--- src/rtl/rs_tick_ctrl.sv ---
// rs_tick_ctrl: bus-mapped tick sequencer and I/O port for the redstone core.
//   Programmable divider for free-run / N-step / single-step ticking, a 32-bit
//   tick counter, a selectable input vector and output captures, all exposed
//   as 16-bit EBAB slave registers.
// Ports:
//   i_clk, i_rst            clock, async active-high reset
//   ebab_*                  EBAB slave (word index = ebab_address[5:1])
//   i_switches              async board inputs (synchronised here)
//   i_rs_outputs            redstone outputs, captured after each tick
//   o_rs_inputs             registered redstone inputs
//   o_tick                  one-cycle tick enable to the core
module rs_tick_ctrl #(
  parameter int          N_IN      = 10,
  parameter int          N_OUT     = 10,
  parameter logic [31:0] DIV_RESET = 32'd4999999
) (
  input  logic             i_clk,
  input  logic             i_rst,
  input  logic [29:0]      ebab_address,
  input  logic [1:0]       ebab_byte_enable,
  input  logic             ebab_read,
  input  logic             ebab_write,
  input  logic [15:0]      ebab_write_data,
  output logic             ebab_acknowledge,
  output logic [15:0]      ebab_read_data,
  input  logic [N_IN-1:0]  i_switches,
  input  logic [N_OUT-1:0] i_rs_outputs,
  output logic [N_IN-1:0]  o_rs_inputs,
  output logic             o_tick
);

  typedef enum logic [1:0] {S_IDLE, S_ACK, S_WAIT} state_t;

  state_t            r_state, w_next;
  logic              r_run, r_src;
  logic [31:0]       r_div, r_cnt, r_ticks;
  logic [15:0]       r_step, w_step_nxt;
  logic [N_IN-1:0]   r_in, r_sw1, r_sw2, r_rs_in;
  logic [N_OUT-1:0]  r_out;
  logic              r_tick_d;

  logic [4:0]  w_idx;
  logic        w_ack, w_wr, w_rd;
  logic        w_wr_ctrl, w_wr_divlo, w_wr_divhi, w_wr_step, w_wr_in;
  logic        w_step_pulse, w_active, w_tick, w_dec;
  logic [63:0] w_in_pad, w_out_pad, w_in_wr;
  logic [15:0] w_rdata, w_step_tmp;

  // Address bits outside the word index are decoded externally.
  wire w_unused = &{1'b0, ebab_address[29:6], ebab_address[0]};

  function automatic logic [15:0] merge(input logic [15:0] old,
                                        input logic [15:0] wd,
                                        input logic [1:0]  be);
    merge = old;
    if (be[0]) merge[7:0]  = wd[7:0];
    if (be[1]) merge[15:8] = wd[15:8];
  endfunction

  // ---------------- EBAB slave FSM ----------------
  always_ff @(posedge i_clk or posedge i_rst) begin
    if (i_rst) r_state <= S_IDLE;
    else       r_state <= w_next;
  end

  always_comb begin
    w_next = r_state;
    case (r_state)
      S_IDLE:  if (ebab_read || ebab_write) w_next = S_ACK;
      S_ACK:   w_next = S_WAIT;
      // Hold here until the master releases its strobe so it is acked once.
      S_WAIT:  if (!ebab_read && !ebab_write) w_next = S_IDLE;
      default: w_next = S_IDLE;
    endcase
  end

  assign w_idx = ebab_address[5:1];
  assign w_ack = (r_state == S_ACK);
  assign w_wr  = w_ack && ebab_write;
  assign w_rd  = w_ack && ebab_read && !ebab_write;   // write wins

  assign w_wr_ctrl  = w_wr && (w_idx == 5'd0);
  assign w_wr_divlo = w_wr && (w_idx == 5'd2);
  assign w_wr_divhi = w_wr && (w_idx == 5'd3);
  assign w_wr_step  = w_wr && (w_idx == 5'd4);
  assign w_wr_in    = w_wr && (w_idx[4:2] == 3'b010);

  assign w_step_pulse = w_wr_ctrl && ebab_byte_enable[0] && ebab_write_data[1];

  // ---------------- divider / step logic ----------------
  assign w_active = r_run || (r_step != 16'd0);
  assign w_tick   = w_active && (r_cnt == r_div);
  assign w_dec    = w_tick && !r_run;   // RUN freezes the step count

  always_comb begin
    w_step_tmp = r_step - {15'd0, w_dec};
    if (w_step_pulse && (w_step_tmp != 16'hFFFF)) w_step_tmp = w_step_tmp + 16'd1;
    w_step_nxt = w_step_tmp;
    if (w_wr_step) w_step_nxt = merge(r_step, ebab_write_data, ebab_byte_enable);
  end

  always_ff @(posedge i_clk or posedge i_rst) begin
    if (i_rst) begin
      r_run    <= 1'b0;
      r_src    <= 1'b0;
      r_div    <= DIV_RESET;
      r_cnt    <= 32'd0;
      r_step   <= 16'd0;
      r_ticks  <= 32'd0;
      r_tick_d <= 1'b0;
      r_out    <= '0;
    end else begin
      if (w_wr_ctrl && ebab_byte_enable[0]) begin
        r_run <= ebab_write_data[0];
        r_src <= ebab_write_data[2];
      end
      if (w_wr_divlo) r_div[15:0]  <= merge(r_div[15:0],  ebab_write_data, ebab_byte_enable);
      if (w_wr_divhi) r_div[31:16] <= merge(r_div[31:16], ebab_write_data, ebab_byte_enable);

      if (w_wr_divlo || w_wr_divhi || !w_active || w_tick) r_cnt <= 32'd0;
      else                                                 r_cnt <= r_cnt + 32'd1;

      r_step   <= w_step_nxt;
      r_ticks  <= r_ticks + {31'd0, w_tick};
      // Capture one cycle after the tick, once the core has updated.
      r_tick_d <= w_tick;
      if (r_tick_d) r_out <= i_rs_outputs;
    end
  end

  assign o_tick = w_tick;

  // ---------------- input path ----------------
  always_comb begin
    w_in_pad  = '0;
    w_in_pad[N_IN-1:0] = r_in;
    w_out_pad = '0;
    w_out_pad[N_OUT-1:0] = r_out;
    w_in_wr   = w_in_pad;
    if (w_wr_in)
      w_in_wr[{w_idx[1:0], 4'b0000} +: 16] =
        merge(w_in_pad[{w_idx[1:0], 4'b0000} +: 16], ebab_write_data, ebab_byte_enable);
  end

  always_ff @(posedge i_clk or posedge i_rst) begin
    if (i_rst) begin
      r_in    <= '0;
      r_sw1   <= '0;
      r_sw2   <= '0;
      r_rs_in <= '0;
    end else begin
      r_in    <= w_in_wr[N_IN-1:0];
      r_sw1   <= i_switches;
      r_sw2   <= r_sw1;
      r_rs_in <= r_src ? r_in : r_sw2;
    end
  end

  assign o_rs_inputs = r_rs_in;

  // ---------------- read mux ----------------
  always_comb begin
    w_rdata = 16'd0;
    if (w_rd) begin
      case (w_idx)
        5'd0:  w_rdata = {13'd0, r_src, 1'b0, r_run};
        5'd1:  w_rdata = {14'd0, (r_step != 16'd0), w_active};
        5'd2:  w_rdata = r_div[15:0];
        5'd3:  w_rdata = r_div[31:16];
        5'd4:  w_rdata = r_step;
        5'd5:  w_rdata = r_ticks[15:0];
        5'd6:  w_rdata = r_ticks[31:16];
        5'd8, 5'd9, 5'd10, 5'd11:
               w_rdata = w_in_pad[{w_idx[1:0], 4'b0000} +: 16];
        5'd16, 5'd17, 5'd18, 5'd19:
               w_rdata = w_out_pad[{w_idx[1:0], 4'b0000} +: 16];
        default: w_rdata = 16'd0;
      endcase
    end
  end

  assign ebab_acknowledge = w_ack;
  assign ebab_read_data   = w_rdata;

endmodule

--- config.mk ---
export PLATFORM = ihp-sg13g2
export DESIGN_NAME = rs_tick_ctrl
export DESIGN_NICKNAME = d
export VERILOG_FILES = /design/src/rtl/rs_tick_ctrl.sv
export SDC_FILE = /design/constraint.sdc
export NUM_CORES = 1
export LEC_CHECK = 0
export ABC_AREA = 1
export BUFFER_PORTS_ARGS = -buffer_cell sg13g2_buf_2
export CAP_MARGIN = 5
export CORE_ASPECT_RATIO = 0.7
export CORE_MARGIN = 20
export CORE_UTILIZATION = 55
export DETAILED_ROUTE_END_ITERATION = 16
export GPL_TIMING_DRIVEN = 0
export MAX_ROUTING_LAYER = Metal4
export PLACE_DENSITY = 0.77
export REMOVE_ABC_BUFFERS = 1
export SYNTH_ARGS = -nofsm -noshare
export SYNTH_HDL_FRONTEND = slang
export SYNTH_SLANG_ARGS = --single-unit
--- constraint.sdc ---
create_clock -name i_clk -period 4.38 [get_ports i_clk]
set_input_delay 0.657 -clock i_clk [delete_from_list [all_inputs] [get_ports i_clk]]
set_output_delay 0.657 -clock i_clk [all_outputs]
set_load 0.01 [all_outputs]
==> impl_table.tex, run 1 <==
\begin{tabular}{lr}
\hline
Metric & Value \\
\hline
\multicolumn{2}{l}{\textbf{Power}} \\
\quad Net Switching & 917 µW \\
\quad Switching portion of total power & 20.7\% \\
\quad Combinational fraction of design power & 10.5\% \\
\quad Final Total Pwr & 4430 µW \\
\quad Sequential power share & between 50\% and 60\% \\
\quad Power per Cell Area & 238 nW/µm² \\
\quad Clock power frac & a little over a third \\
\quad Peak VDD IR & 9350 µV \\
\quad Internal portion of total power & between 3000 and 4000 µW \\
\quad Reported leakage power & 0.746 µW \\
\multicolumn{2}{l}{\textbf{Logic synthesis}} \\
\quad Synthesized instance count & 1098 \\
\quad Share of Yosys cell area claimed by the top area cell type & 50.1\% \\
\quad Synth unique cells & 33 \\
\quad Cell types occupying the most area after synthesis & dfrbpq\_1 (50\%), nand2\_1 (8.1\%), nor2\_1 (7.0\%) \\
\quad Library cell with the largest summed area after synthesis & dfrbpq\_1 \\
\quad Synthesized area divided by synthesized cell count & 14.9 µm² \\
\quad Commonest cells in the netlist & nand2\_1 (181), dfrbpq\_1 (167), nor2\_1 (158), inv\_1 (133), o21ai\_1 (61) \\
\quad Flip-flop and latch count after synthesis & 167 \\
\quad Cell area after technology mapping & 16300 µm² \\
\quad Top\_reg\_cell synth & dfrbpq\_1 \\
\quad Yosys warnings & 1 \\
\quad Portion of the post-synthesis area used by sequential elements & approximately 50\% \\
\quad Most frequent cell after synthesis & nand2\_1 \\
\multicolumn{2}{l}{\textbf{Global route}} \\
\quad GRT Util Overall & between 10\% and 20\% \\
\quad Metal3 Use GR & 19.8\% \\
\quad Initial antenna violation count & 0 \\
\quad Global-route wire length before repair & 56800 µm \\
\quad Pin count of the biggest net entering global routing & 17 \\
\quad Layer with the highest usage after global routing & Metal2 \\
\quad Via count of the first global-routing pass & 7997 \\
\quad Routing usage on Metal2 & 24.0\% \\
\quad Metal4 track demand over resource & 0.265\% \\
\quad Total grt overflow & 0 \\
\multicolumn{2}{l}{\textbf{Final layout}} \\
\quad Final cell count without fillers & 1255 \\
\quad Share of final-layout standard cells stronger than drive strength 1 & approximately 14\% \\
\quad Net count of the finished layout & 1322 \\
\quad N\_diodes & 0 \\
\quad Area growth, synth to finish & 14.2\% \\
\quad Design area & 18600 µm² \\
\multicolumn{2}{l}{\textbf{Routing}} \\
\quad DRC violations left & 0 \\
\quad Wire per inst & 30.1 µm \\
\quad Drt total wl & 37700 µm \\
\quad Overall via count from detail\_route & about 8000 \\
\quad Number of violations reported at the end of detailed-routing iteration 0 & 427 \\
\quad Detailed Routing Iterations Pass 1 & 5 \\
\quad Via-to-Cell Ratio & roughly 6.4 \\
\quad Post-detailed-route count of antenna-violating nets & 0 \\
\multicolumn{2}{l}{\textbf{STA}} \\
\quad Pins over their fanout limit & 1 \\
\quad Setup-violating endpoint count in the final report & 0 \\
\quad Final min period & $\sim$3.3 ns \\
\quad Unrepaired setup endpoints after global routing & false \\
\quad Final number of max-transition violations & 0 \\
\quad Post-Route Skew & $\sim$0.0095 ns \\
\quad Smallest setup slack after layout & 1.07 ns \\
\quad Number of endpoints with negative hold slack in the final report & 0 \\
\quad Max-Slew Margin vs Limit & between 80\% and 90\% \\
\quad Max Freq & just over 0.3 GHz \\
\quad Slew at the pin closest to its max-slew limit & 0.451 ns \\
\quad Final cycle utilization of the critical path & 75.5\% \\
\multicolumn{2}{l}{\textbf{Placed design}} \\
\quad Post-Place Cell Area & 17100 µm² \\
\quad Port bufs & 74 \\
\quad Worst setup slack before clock tree synthesis & 1.13 ns \\
\quad Gpl congestion & 0.672 \\
\quad Cell total after placement & around 1200 \\
\quad DP HPWL & around 30000 µm \\
\multicolumn{2}{l}{\textbf{Critical path}} \\
\quad Worst reg2reg endpoint & r\_ticks[29] \\
\quad Arrival time at the worst endpoint & 3.56 ns \\
\quad Type of the worst setup path & register to register \\
\quad Largest fanout of any net on the critical path & 5 \\
\quad Worst reg-to-reg path cell count & 18 \\
\quad Register-to-register path setup slack & 1.07 ns \\
\quad Worst reg2reg path startpoint & r\_div[25] \\
\quad Setup crit end kind & register \\
\quad Req. time, crit path & roughly 4.6 ns \\
\quad Startpoint of the worst setup timing path & r\_div[25] \\
\quad Category of the worst setup path launch point & register \\
\multicolumn{2}{l}{\textbf{Floorplan}} \\
\quad Number of standard-cell rows in the floorplan & 37 \\
\quad Die width & 246 µm \\
\quad Io pins & 100 \\
\quad Die area & 45300 µm² \\
\quad Area of the core & $\sim$29000 µm² \\
\quad Starting density of the core & 56.8\% \\
\quad Die H & 184 µm \\
\quad Number of well-tap cells placed & 0 \\
\multicolumn{2}{l}{\textbf{Clock network}} \\
\quad Maximum level of the CTS H-tree & 5 \\
\quad Clock tree from TritonCTS & done \\
\quad Clock-pin slew of the registers on the worst-case setup and hold paths & about 0.03 ns \\
\quad Number of buffers inserted during clock tree synthesis & 49 \\
\quad Max clock buf depth & 3 \\
\quad Sink Count & 167 \\
\quad Number of resized instances in the post-cts repair step & 0 \\
\quad Number of post-CTS setup repair buffers & 0 \\
\quad Clock tree root driver cell & buf\_8 \\
\quad Number of hold buffers added after cts & 0 \\
\quad Clock latency reported for the late side of the worst-skew pair & 0.37 ns \\
\multicolumn{2}{l}{\textbf{Hold path}} \\
\quad Startpoint of the worst hold path & r\_sw1[9] \\
\quad Path type of the worst min-delay path & register to register \\
\quad WHS Path Cells & 0 \\
\quad Worst hold endpoint & r\_sw2[9] \\
\multicolumn{2}{l}{\textbf{Job}} \\
\quad Max-capacitance violation count & 0 \\
\multicolumn{2}{l}{\textbf{Status}} \\
\quad Failing checks & fanout limit \\
\quad Run status & complete, but fails checks \\
\hline
\end{tabular}
==> worst max-delay path by stage <==
stage / end / slack (ns) / cells past startpoint
floorplan: o_rs_inputs[0] / 0.68 / 1
global placement: r_ticks[29] / -0.42 / 2
detailed placement: r_ticks[30] / 1.13 / 18
CTS: r_ticks[30] / 1.15 / 18
global route: r_ticks[30] / 0.85 / 17
finish: r_ticks[29] / 1.07 / 18
==> layout by cell type, fill, tap and decap left out <==
cell type / n
nor2_1: 158
nor4_1: 5
nand3_1: 38
a21oi_1: 46
buf_1: 65
nand2_1: 181
inv_2: 8
nor2b_1: 10
buf_2: 74
inv_1: 140
or4_1: 1
inv_4: 3
nor3_2: 9
xor2_1: 18
nor4_2: 1
and3_1: 1
buf_8: 33
dfrbpq_1: 167
nor2_2: 8
nand2_2: 17
a21o_1: 2
buf_16: 16
nand2b_1: 8
nor3_1: 51
nor2b_2: 6
nand3b_1: 5
and2_1: 10
a221oi_1: 15
mux2_1: 13
a22oi_1: 32
nand4_1: 16
xnor2_1: 37
o21ai_1: 61
==> critical path, cell delays in order (launching register included) <==
cell and delay [ns]:
dfrbpq_1 0.28, nand2b_1 0.16, nand2_1 0.07, nor2_1 0.08, nand2_2 0.07, nor2_2 0.06, nand3_1 0.11, nor3_2 0.14
nand4_1 0.32, nor3_2 0.21, nand4_1 0.34, nor3_2 0.19, nand4_1 0.27, nor3_2 0.22, nand3_1 0.25, nor3_2 0.20
nand2_2 0.10, nor2_1 0.07, a21oi_1 0.04
==> power groups by stage <==
| stage | clock (µW) | combinational, µW | sequential [µW] |
|---|---|---|---|
| finish | 1600 | 468 | 2370 |
| global route | 1660 | 514 | 2380 |
| CTS | 1600 | 458 | 2370 |
| detailed placement | 0 | 452 | 2380 |
| global placement | 0 | 425 | 2400 |
| floorplan | 0 | 326 | 2350 |
==> kinds of logic (layout without fill, tap and decap cells) <==
logic type,Yosys count,count (layout),share of synthesized area [%]
simple gates,525,525,26.7
buf+inv,182,339,7.24
flops,167,167,50.1
compound gates,156,156,9.57
xor+xnor,55,55,4.89
mux,13,13,1.45
==> final cells by class <==
class	count	area, µm²
Clock inverter	7	38.1
Multi-Input combinational cell	749	6950
Sequential cell	167	8180
Clock buffer	49	1500
Timing Repair Buffer	139	1140
Inverter	144	815
Fill cell	1432	10100
==> stage by stage <==
step | utilization (%) | hold WS [ns] | TNS [ns]
6_report | 64.9 | 0.191 | 0
5_1_grt | 64.9 | 0.194 | 0
4_1_cts | 64.9 | 0.191 | 0
3_5_place_dp | 59.5 | 0.184 | 0
3_3_place_gp | 57.8 | 0.184 | -57.43
2_1_floorplan | - | 0.184 | 0
==> state kept, by name (all words and copies together), names as in the netlist <==
signal,cells
r_ticks,32
r_tick_d,1
r_out,10
r_sw1,10
r_state,2
r_div,32
r_run,1
r_cnt,32
r_step,16
r_in,10
r_sw2,10
r_src,1
o_rs_inputs,10
==> per-layer routing <==
layer | up-vias | routed length [µm]
Metal3 | 332 | 19000
Metal2 | 3665 | 17000
Metal1 | 4017 | -
Metal5 | - | 0
Metal4 | 0 | 1800
Note: power is estimated with default switching activity, not from simulation.
==> run 2: changes to the inputs <==
Clock period 4.38 ns to 3.3 ns, I/O delays scaled along.
==> impl_table.tex, run 2 (synthesized netlist as in run 1, its figures left out) <==
\begin{tabular}{lr}
\hline
Metric & Value \\
\hline
\multicolumn{2}{l}{\textbf{Critical path}} \\
\quad CP top delay family & simple AND/OR/NAND/NOR gates \\
\quad Worst reg-to-reg path cell count & 21 \\
\quad Category of the worst setup path launch point & register \\
\quad Largest fanout of any net on the critical path & 5 \\
\quad Worst reg2reg endpoint & r\_ticks[29] \\
\quad Arrival time at the worst endpoint & 3.29 ns \\
\quad Crit-path max cell delay & between 0.2 and 0.3 ns \\
\quad Buffers plus inverters on the worst setup path & 3 \\
\quad Type of the worst setup path & register to register \\
\quad Register-to-register path setup slack & between 0.2 and 0.3 ns \\
\quad Setup crit end kind & register \\
\quad Cell with the biggest individual delay on the critical path & dfrbpq\_1 \\
\quad Worst reg2reg path startpoint & r\_div[30] \\
\quad Req. time, crit path & 3.55 ns \\
\quad Cell breakdown of the critical path & inv\_1 > nand2\_1 > o21ai\_1 > nor2\_2 > nand2\_2 > nor2\_2 > nand3\_1 > nor3\_2 > nand4\_1 > buf\_4 > nor3\_2 > nand4\_1 > buf\_4 > nor3\_2 > nand4\_1 > nor3\_2 > nand3\_1 > nor3\_2 > nand2\_2 > nor2\_1 > a21oi\_1 \\
\quad Most Frequent Cell on Critical Path & nor3\_2 \\
\multicolumn{2}{l}{\textbf{Placed design}} \\
\quad Port bufs & 74 \\
\quad DP HPWL & 29900 µm \\
\quad Worst setup slack before clock tree synthesis & 0.0535 ns \\
\quad Gpl congestion & 0.672 \\
\quad Cell total after placement & 1199 \\
\multicolumn{2}{l}{\textbf{Floorplan}} \\
\quad Number of well-tap cells placed & 0 \\
\quad Io pins & 100 \\
\quad Area of the core & roughly 29000 µm² \\
\quad Die width & around 250 µm \\
\quad Number of standard-cell rows in the floorplan & 37 \\
\quad Die H & 184 µm \\
\quad Starting density of the core & 56.8\% \\
\quad Die area & between 40000 and 50000 µm² \\
\multicolumn{2}{l}{\textbf{STA}} \\
\quad Unrepaired setup endpoints after global routing & false \\
\quad Final cycle utilization of the critical path & slightly above 90\% \\
\quad Post-Route Setup TNS & 0 ns \\
\quad Number of endpoints with negative hold slack in the final report & 0 \\
\quad Final number of max-transition violations & 0 \\
\quad Smallest setup slack after layout & 0.259 ns \\
\quad Max-Slew Margin vs Limit & 82.3\% \\
\quad Slew at the pin closest to its max-slew limit & 0.443 ns \\
\quad Post-Route Skew & 0.0111 ns \\
\quad Worst hold slack across all endpoints & 0.190 ns \\
\quad Max Freq & 0.329 GHz \\
\quad Final min period & 3.04 ns \\
\quad Setup-violating endpoint count in the final report & 0 \\
\quad Pins over their fanout limit & 1 \\
\multicolumn{2}{l}{\textbf{Routing}} \\
\quad Post-detailed-route count of antenna-violating nets & 0 \\
\quad Wire per inst & 30.0 µm \\
\quad Drt total wl & roughly 38000 µm \\
\quad DRC violations left & 0 \\
\quad Overall via count from detail\_route & 7994 \\
\quad Detailed Routing Iterations Pass 1 & 5 \\
\quad Number of violations reported at the end of detailed-routing iteration 0 & 396 \\
\quad Via-to-Cell Ratio & $\sim$6.3 \\
\multicolumn{2}{l}{\textbf{Final layout}} \\
\quad Most frequent standard cell in the layout excluding fill and tap cells & nand2\_1 \\
\quad Registers with the most flip-flops & r\_cnt x32, r\_div x32, r\_ticks x32 \\
\quad Commonest non-fill, non-tap cells in the layout & nand2\_1 (181), dfrbpq\_1 (167), nor2\_1 (158), inv\_1 (140), buf\_2 (74) \\
\quad Area growth, synth to finish & 14.6\% \\
\quad Net count of the finished layout & around 1300 \\
\quad Share of final-layout standard cells stronger than drive strength 1 & 14.1\% \\
\quad Final cell count without fillers & between 1000 and 1500 \\
\quad N\_diodes & 0 \\
\multicolumn{2}{l}{\textbf{Clock network}} \\
\quad Clock tree root driver cell & buf\_8 \\
\quad Clock-pin slew of the registers on the worst-case setup and hold paths & approximately 0.030 ns \\
\quad Sink Count & about 170 \\
\quad Clock latency reported for the late side of the worst-skew pair & 0.37 ns \\
\quad Number of buffers inserted during clock tree synthesis & 49 \\
\quad Maximum level of the CTS H-tree & 5 \\
\quad Max clock buf depth & 3 \\
\quad Clock tree from TritonCTS & done \\
\multicolumn{2}{l}{\textbf{Global route}} \\
\quad Initial antenna violation count & 0 \\
\quad Via count of the first global-routing pass & 7997 \\
\quad GRT Util Overall & between 10\% and 20\% \\
\quad Total grt overflow & 0 \\
\quad Global-route wire length before repair & 56800 µm \\
\quad Pin count of the biggest net entering global routing & 17 \\
\multicolumn{2}{l}{\textbf{Power}} \\
\quad Reported leakage power & 0.743 µW \\
\quad Peak VDD IR & 12500 µV \\
\quad Power per Cell Area & $\sim$310 nW/µm² \\
\quad Final Total Pwr & between 5000 and 6000 µW \\
\multicolumn{2}{l}{\textbf{Hold path}} \\
\quad Path type of the worst min-delay path & register to register \\
\quad Startpoint of the worst hold path & r\_sw1[9] \\
\quad Worst hold endpoint & r\_sw2[9] \\
\quad WHS Path Cells & 0 \\
\multicolumn{2}{l}{\textbf{Status}} \\
\quad Failing checks & fanout limit \\
\quad Run status & complete, but fails checks \\
\multicolumn{2}{l}{\textbf{Job}} \\
\quad Max-capacitance violation count & 0 \\
\hline
\end{tabular}
run 2: cell types whose count changed in the layout (fill, tap and decap cells not counted), sizes merged:
| cell | delta |
|---|---|
| buf | +5 |
run 2: metal layers:
metal / vias up / global-route usage (%) / routed length, µm
Metal1: 4019 / - / -
Metal3: 297 / 19.8 / 19000
Metal5: - / - / 0
Metal4: 0 / 0.265 / 1710
Metal2: 3678 / 24.0 / 17100
run 2: power by group:
part	total, µW	internal (µW)	switching, µW
Combinational	621	246	375
Sequential	3140	2980	165
Clock	2120	1440	675
run 2: area by class of cell:
type,instances,area [µm²]
fillers,1427,10000
clock inverters,7,38.1
inverters,144,815
flip-flops and latches,167,8180
multi-input cells,749,6960
clock buffers,49,1500
repair buffers,144,1190
run 2: repair_timing:
item                                    4_1_cts  5_1_grt
hold buffers                                  0        0
resized for setup                             0        1
endpoints found under the setup margin        0       10
setup buffers                                 0        5
run 2: stage by stage:
stage | util, % | cell area [µm²]
floorplan | - | 16000
global placement | 57.8 | 16600
detailed placement | 59.5 | 17100
CTS | 64.9 | 18600
global route | 65.1 | 18700
finish | 65.1 | 18700
run 2: worst max path at each step:
stage / from / endpoint / slack, ns / depth (start not counted)
global placement: i_rst / r_ticks[29] / -1.34 / 2
detailed placement: r_div[25] / r_ticks[30] / 0.05 / 18
floorplan: i_rst / o_rs_inputs[0] / -0.24 / 1
CTS: r_div[25] / r_ticks[30] / 0.07 / 18
global route: r_div[25] / r_step[14] / 0.05 / 22
finish: r_div[30] / r_ticks[29] / 0.26 / 21
==> run 3: changes to the inputs <==
Settings changed: CORE_UTILIZATION 55 to 35, GPL_ROUTABILITY_DRIVEN set to 0, PLACE_DENSITY 0.77 to not set.
Clock period 3.3 ns to 3.8 ns, I/O delays scaled along.
==> impl_table.tex, run 3 (synthesized netlist as in run 1, its figures left out) <==
\begin{tabular}{lr}
\hline
Metric & Value \\
\hline
\multicolumn{2}{l}{\textbf{STA}} \\
\quad Slew at the pin closest to its max-slew limit & between 0.5 and 0.6 ns \\
\quad Unrepaired setup endpoints after global routing & false \\
\quad Setup-violating endpoint count in the final report & 0 \\
\quad Final number of max-transition violations & 0 \\
\quad Final min period & approximately 3.3 ns \\
\quad Pins over their fanout limit & 1 \\
\quad Number of endpoints with negative hold slack in the final report & 0 \\
\quad Max-Slew Margin vs Limit & 79.8\% \\
\quad Final cycle utilization of the critical path & between 80\% and 90\% \\
\quad Post-Route Skew & 0.00731 ns \\
\quad Worst hold slack across all endpoints & 0.188 ns \\
\quad Max Freq & 0.300 GHz \\
\multicolumn{2}{l}{\textbf{Hold path}} \\
\quad Startpoint of the worst hold path & r\_sw1[3] \\
\quad Path type of the worst min-delay path & register to register \\
\multicolumn{2}{l}{\textbf{Critical path}} \\
\quad Largest fanout of any net on the critical path & 5 \\
\quad Register-to-register path setup slack & 0.46 ns \\
\quad Cell breakdown of the critical path & nand2b\_1 > nand2\_1 > nor2\_1 > nand2\_2 > nor2\_2 > nand3\_1 > nor3\_2 > nand4\_1 > nor3\_2 > nand4\_1 > nor3\_2 > nand4\_1 > nor3\_2 > nand3\_1 > nor3\_2 > nand2\_2 > nor2\_1 > a21oi\_1 \\
\quad Endpoint of the most critical setup path & r\_ticks[29] \\
\quad Worst reg-to-reg path cell count & 18 \\
\quad Worst reg2reg endpoint & r\_ticks[29] \\
\quad Arrival time at the worst endpoint & between 3 and 4 ns \\
\quad Type of the worst setup path & register to register \\
\quad Crit-path max cell delay & 0.32 ns \\
\quad Startpoint of the worst setup timing path & r\_div[25] \\
\quad Worst reg2reg path startpoint & r\_div[25] \\
\quad Category of the worst setup path launch point & register \\
\quad Cell with the biggest individual delay on the critical path & nand4\_1 \\
\quad Setup crit end kind & register \\
\quad Most Frequent Cell on Critical Path & nor3\_2 \\
\quad Req. time, crit path & 4.05 ns \\
\multicolumn{2}{l}{\textbf{Clock network}} \\
\quad Clock latency reported for the late side of the worst-skew pair & 0.37 ns \\
\quad Number of resized instances in the post-cts repair step & 0 \\
\quad Clock-pin slew of the registers on the worst-case setup and hold paths & 0.03 ns \\
\quad Maximum level of the CTS H-tree & 5 \\
\quad Max clock buf depth & 3 \\
\quad Clock tree root driver cell & buf\_8 \\
\quad Number of buffers inserted during clock tree synthesis & 49 \\
\quad Clock tree from TritonCTS & done \\
\quad Number of hold buffers added after cts & 0 \\
\quad Sink Count & 167 \\
\quad Number of post-CTS setup repair buffers & 0 \\
\multicolumn{2}{l}{\textbf{Routing}} \\
\quad Wire per inst & 31.4 µm \\
\quad Drt total wl & a little under 40000 µm \\
\quad Overall via count from detail\_route & 7827 \\
\quad DRC violations left & 0 \\
\quad Number of violations reported at the end of detailed-routing iteration 0 & approximately 400 \\
\quad Detailed Routing Iterations Pass 1 & 5 \\
\quad Via-to-Cell Ratio & around 6.2 \\
\quad Post-detailed-route count of antenna-violating nets & 0 \\
\multicolumn{2}{l}{\textbf{Final layout}} \\
\quad Registers with the most flip-flops & r\_cnt x32, r\_div x32, r\_ticks x32 \\
\quad N\_diodes & 0 \\
\quad Net count of the finished layout & 1323 \\
\quad Number of inserted filler cells in the final layout & between 2000 and 3000 \\
\quad Total area of multi-input combinational cells & 6950 µm² \\
\quad Commonest non-fill, non-tap cells in the layout & nand2\_1 (181), dfrbpq\_1 (167), nor2\_1 (158), inv\_1 (140), buf\_2 (74) \\
\quad Area growth, synth to finish & 14.3\% \\
\quad Sequential cell area & $\sim$8200 µm² \\
\quad Share of final-layout standard cells stronger than drive strength 1 & 13.9\% \\
\quad Final cell count without fillers & 1256 \\
\quad Most frequent standard cell in the layout excluding fill and tap cells & nand2\_1 \\
\multicolumn{2}{l}{\textbf{Power}} \\
\quad Internal portion of total power & 4050 µW \\
\quad Net Switching & 1070 µW \\
\quad Switching portion of total power & around a fifth \\
\quad Reported leakage power & 1.79 µW \\
\quad Clock power frac & a little over a third \\
\quad Combinational fraction of design power & 10.6\% \\
\quad Sequential power share & a little over half \\
\quad Peak VDD IR & 8920 µV \\
\quad Power per Cell Area & about 280 nW/µm² \\
\multicolumn{2}{l}{\textbf{Global route}} \\
\quad Initial antenna violation count & 0 \\
\quad Via count of the first global-routing pass & 8074 \\
\quad Global-route wire length before repair & 58400 µm \\
\quad GRT Util Overall & between 10 and 15\% \\
\quad Total grt overflow & 0 \\
\quad Routing usage on Metal2 & 16.1\% \\
\quad Metal3 Use GR & 15.3\% \\
\quad Layer with the highest usage after global routing & Metal2 \\
\quad Metal4 track demand over resource & 0.0861\% \\
\quad Pin count of the biggest net entering global routing & 17 \\
\multicolumn{2}{l}{\textbf{Floorplan}} \\
\quad Die H & 221 µm \\
\quad Starting density of the core & 35.6\% \\
\quad Area of the core & 45800 µm² \\
\quad Number of well-tap cells placed & 0 \\
\quad Io pins & 100 \\
\quad Die width & 298 µm \\
\quad Number of standard-cell rows in the floorplan & 47 \\
\quad Die area & 65800 µm² \\
\multicolumn{2}{l}{\textbf{Status}} \\
\quad Failing checks & fanout limit \\
\quad Run status & complete, but fails checks \\
\multicolumn{2}{l}{\textbf{Job}} \\
\quad Max-capacitance violation count & 0 \\
\multicolumn{2}{l}{\textbf{Placed design}} \\
\quad Port bufs & 74 \\
\quad DP HPWL & around 32000 µm \\
\quad Cell total after placement & 1200 \\
\hline
\end{tabular}
-- run 3: area by class of cell --
type	instances	share of cell area, %
timing repair buffer	140	6.17
clock buffer	49	8.07
sequential	167	43.9
clock inverter	7	0.204
multi-input combinational	749	37.3
inverter	144	4.37
-- run 3: per-stage QoR --
stage	cell area [µm²]	util, %	setup WS (ns)	TNS [ns]	power (µW)
6_report	18600	40.7	0.465	0	5130
5_1_grt	18600	40.7	0.126	0	5290
4_1_cts	18600	40.7	0.522	0	5120
3_5_place_dp	17100	37.3	0.539	0	3280
3_3_place_gp	16600	36.3	-1.10	-168.14	3280
2_1_floorplan	16000	-	0.182	0	3080
-- run 3: power by group through the flow --
stage,combinational (µW),sequential [µW],clock (µW)
after detailed placement,530,2750,0
after floorplan,375,2710,0
after global routing,602,2750,1940
final,542,2730,1850
after CTS,535,2730,1860
after global placement,500,2780,0
-- run 3: metal layers --
layer	share of wire [%]	wire length (µm)	vias to the layer above
Metal1	-	-	4016
Metal2	44	17400	3603
Metal3	53	20900	208
Metal4	3.0	1190	0
Metal5	0	0	-
-- run 3: critical path, delay by kind of cell (launching register included) --
kind / cells / cell delay (ns)
flops: 1 / 0.28
simple gates: 17 / 2.85
compound gates: 1 / 0.05
-- run 3: how the worst min path moves through the flow --
stage          depth (start not counted)  slack, ns        to
6_report                               0       0.19  r_sw2[3]
5_1_grt                                0       0.19  r_sw2[4]
4_1_cts                                0       0.19  r_sw2[3]
3_5_place_dp                           0       0.18  r_sw2[0]
3_3_place_gp                           0       0.18  r_sw2[8]
2_1_floorplan                          0       0.18  r_sw2[0]
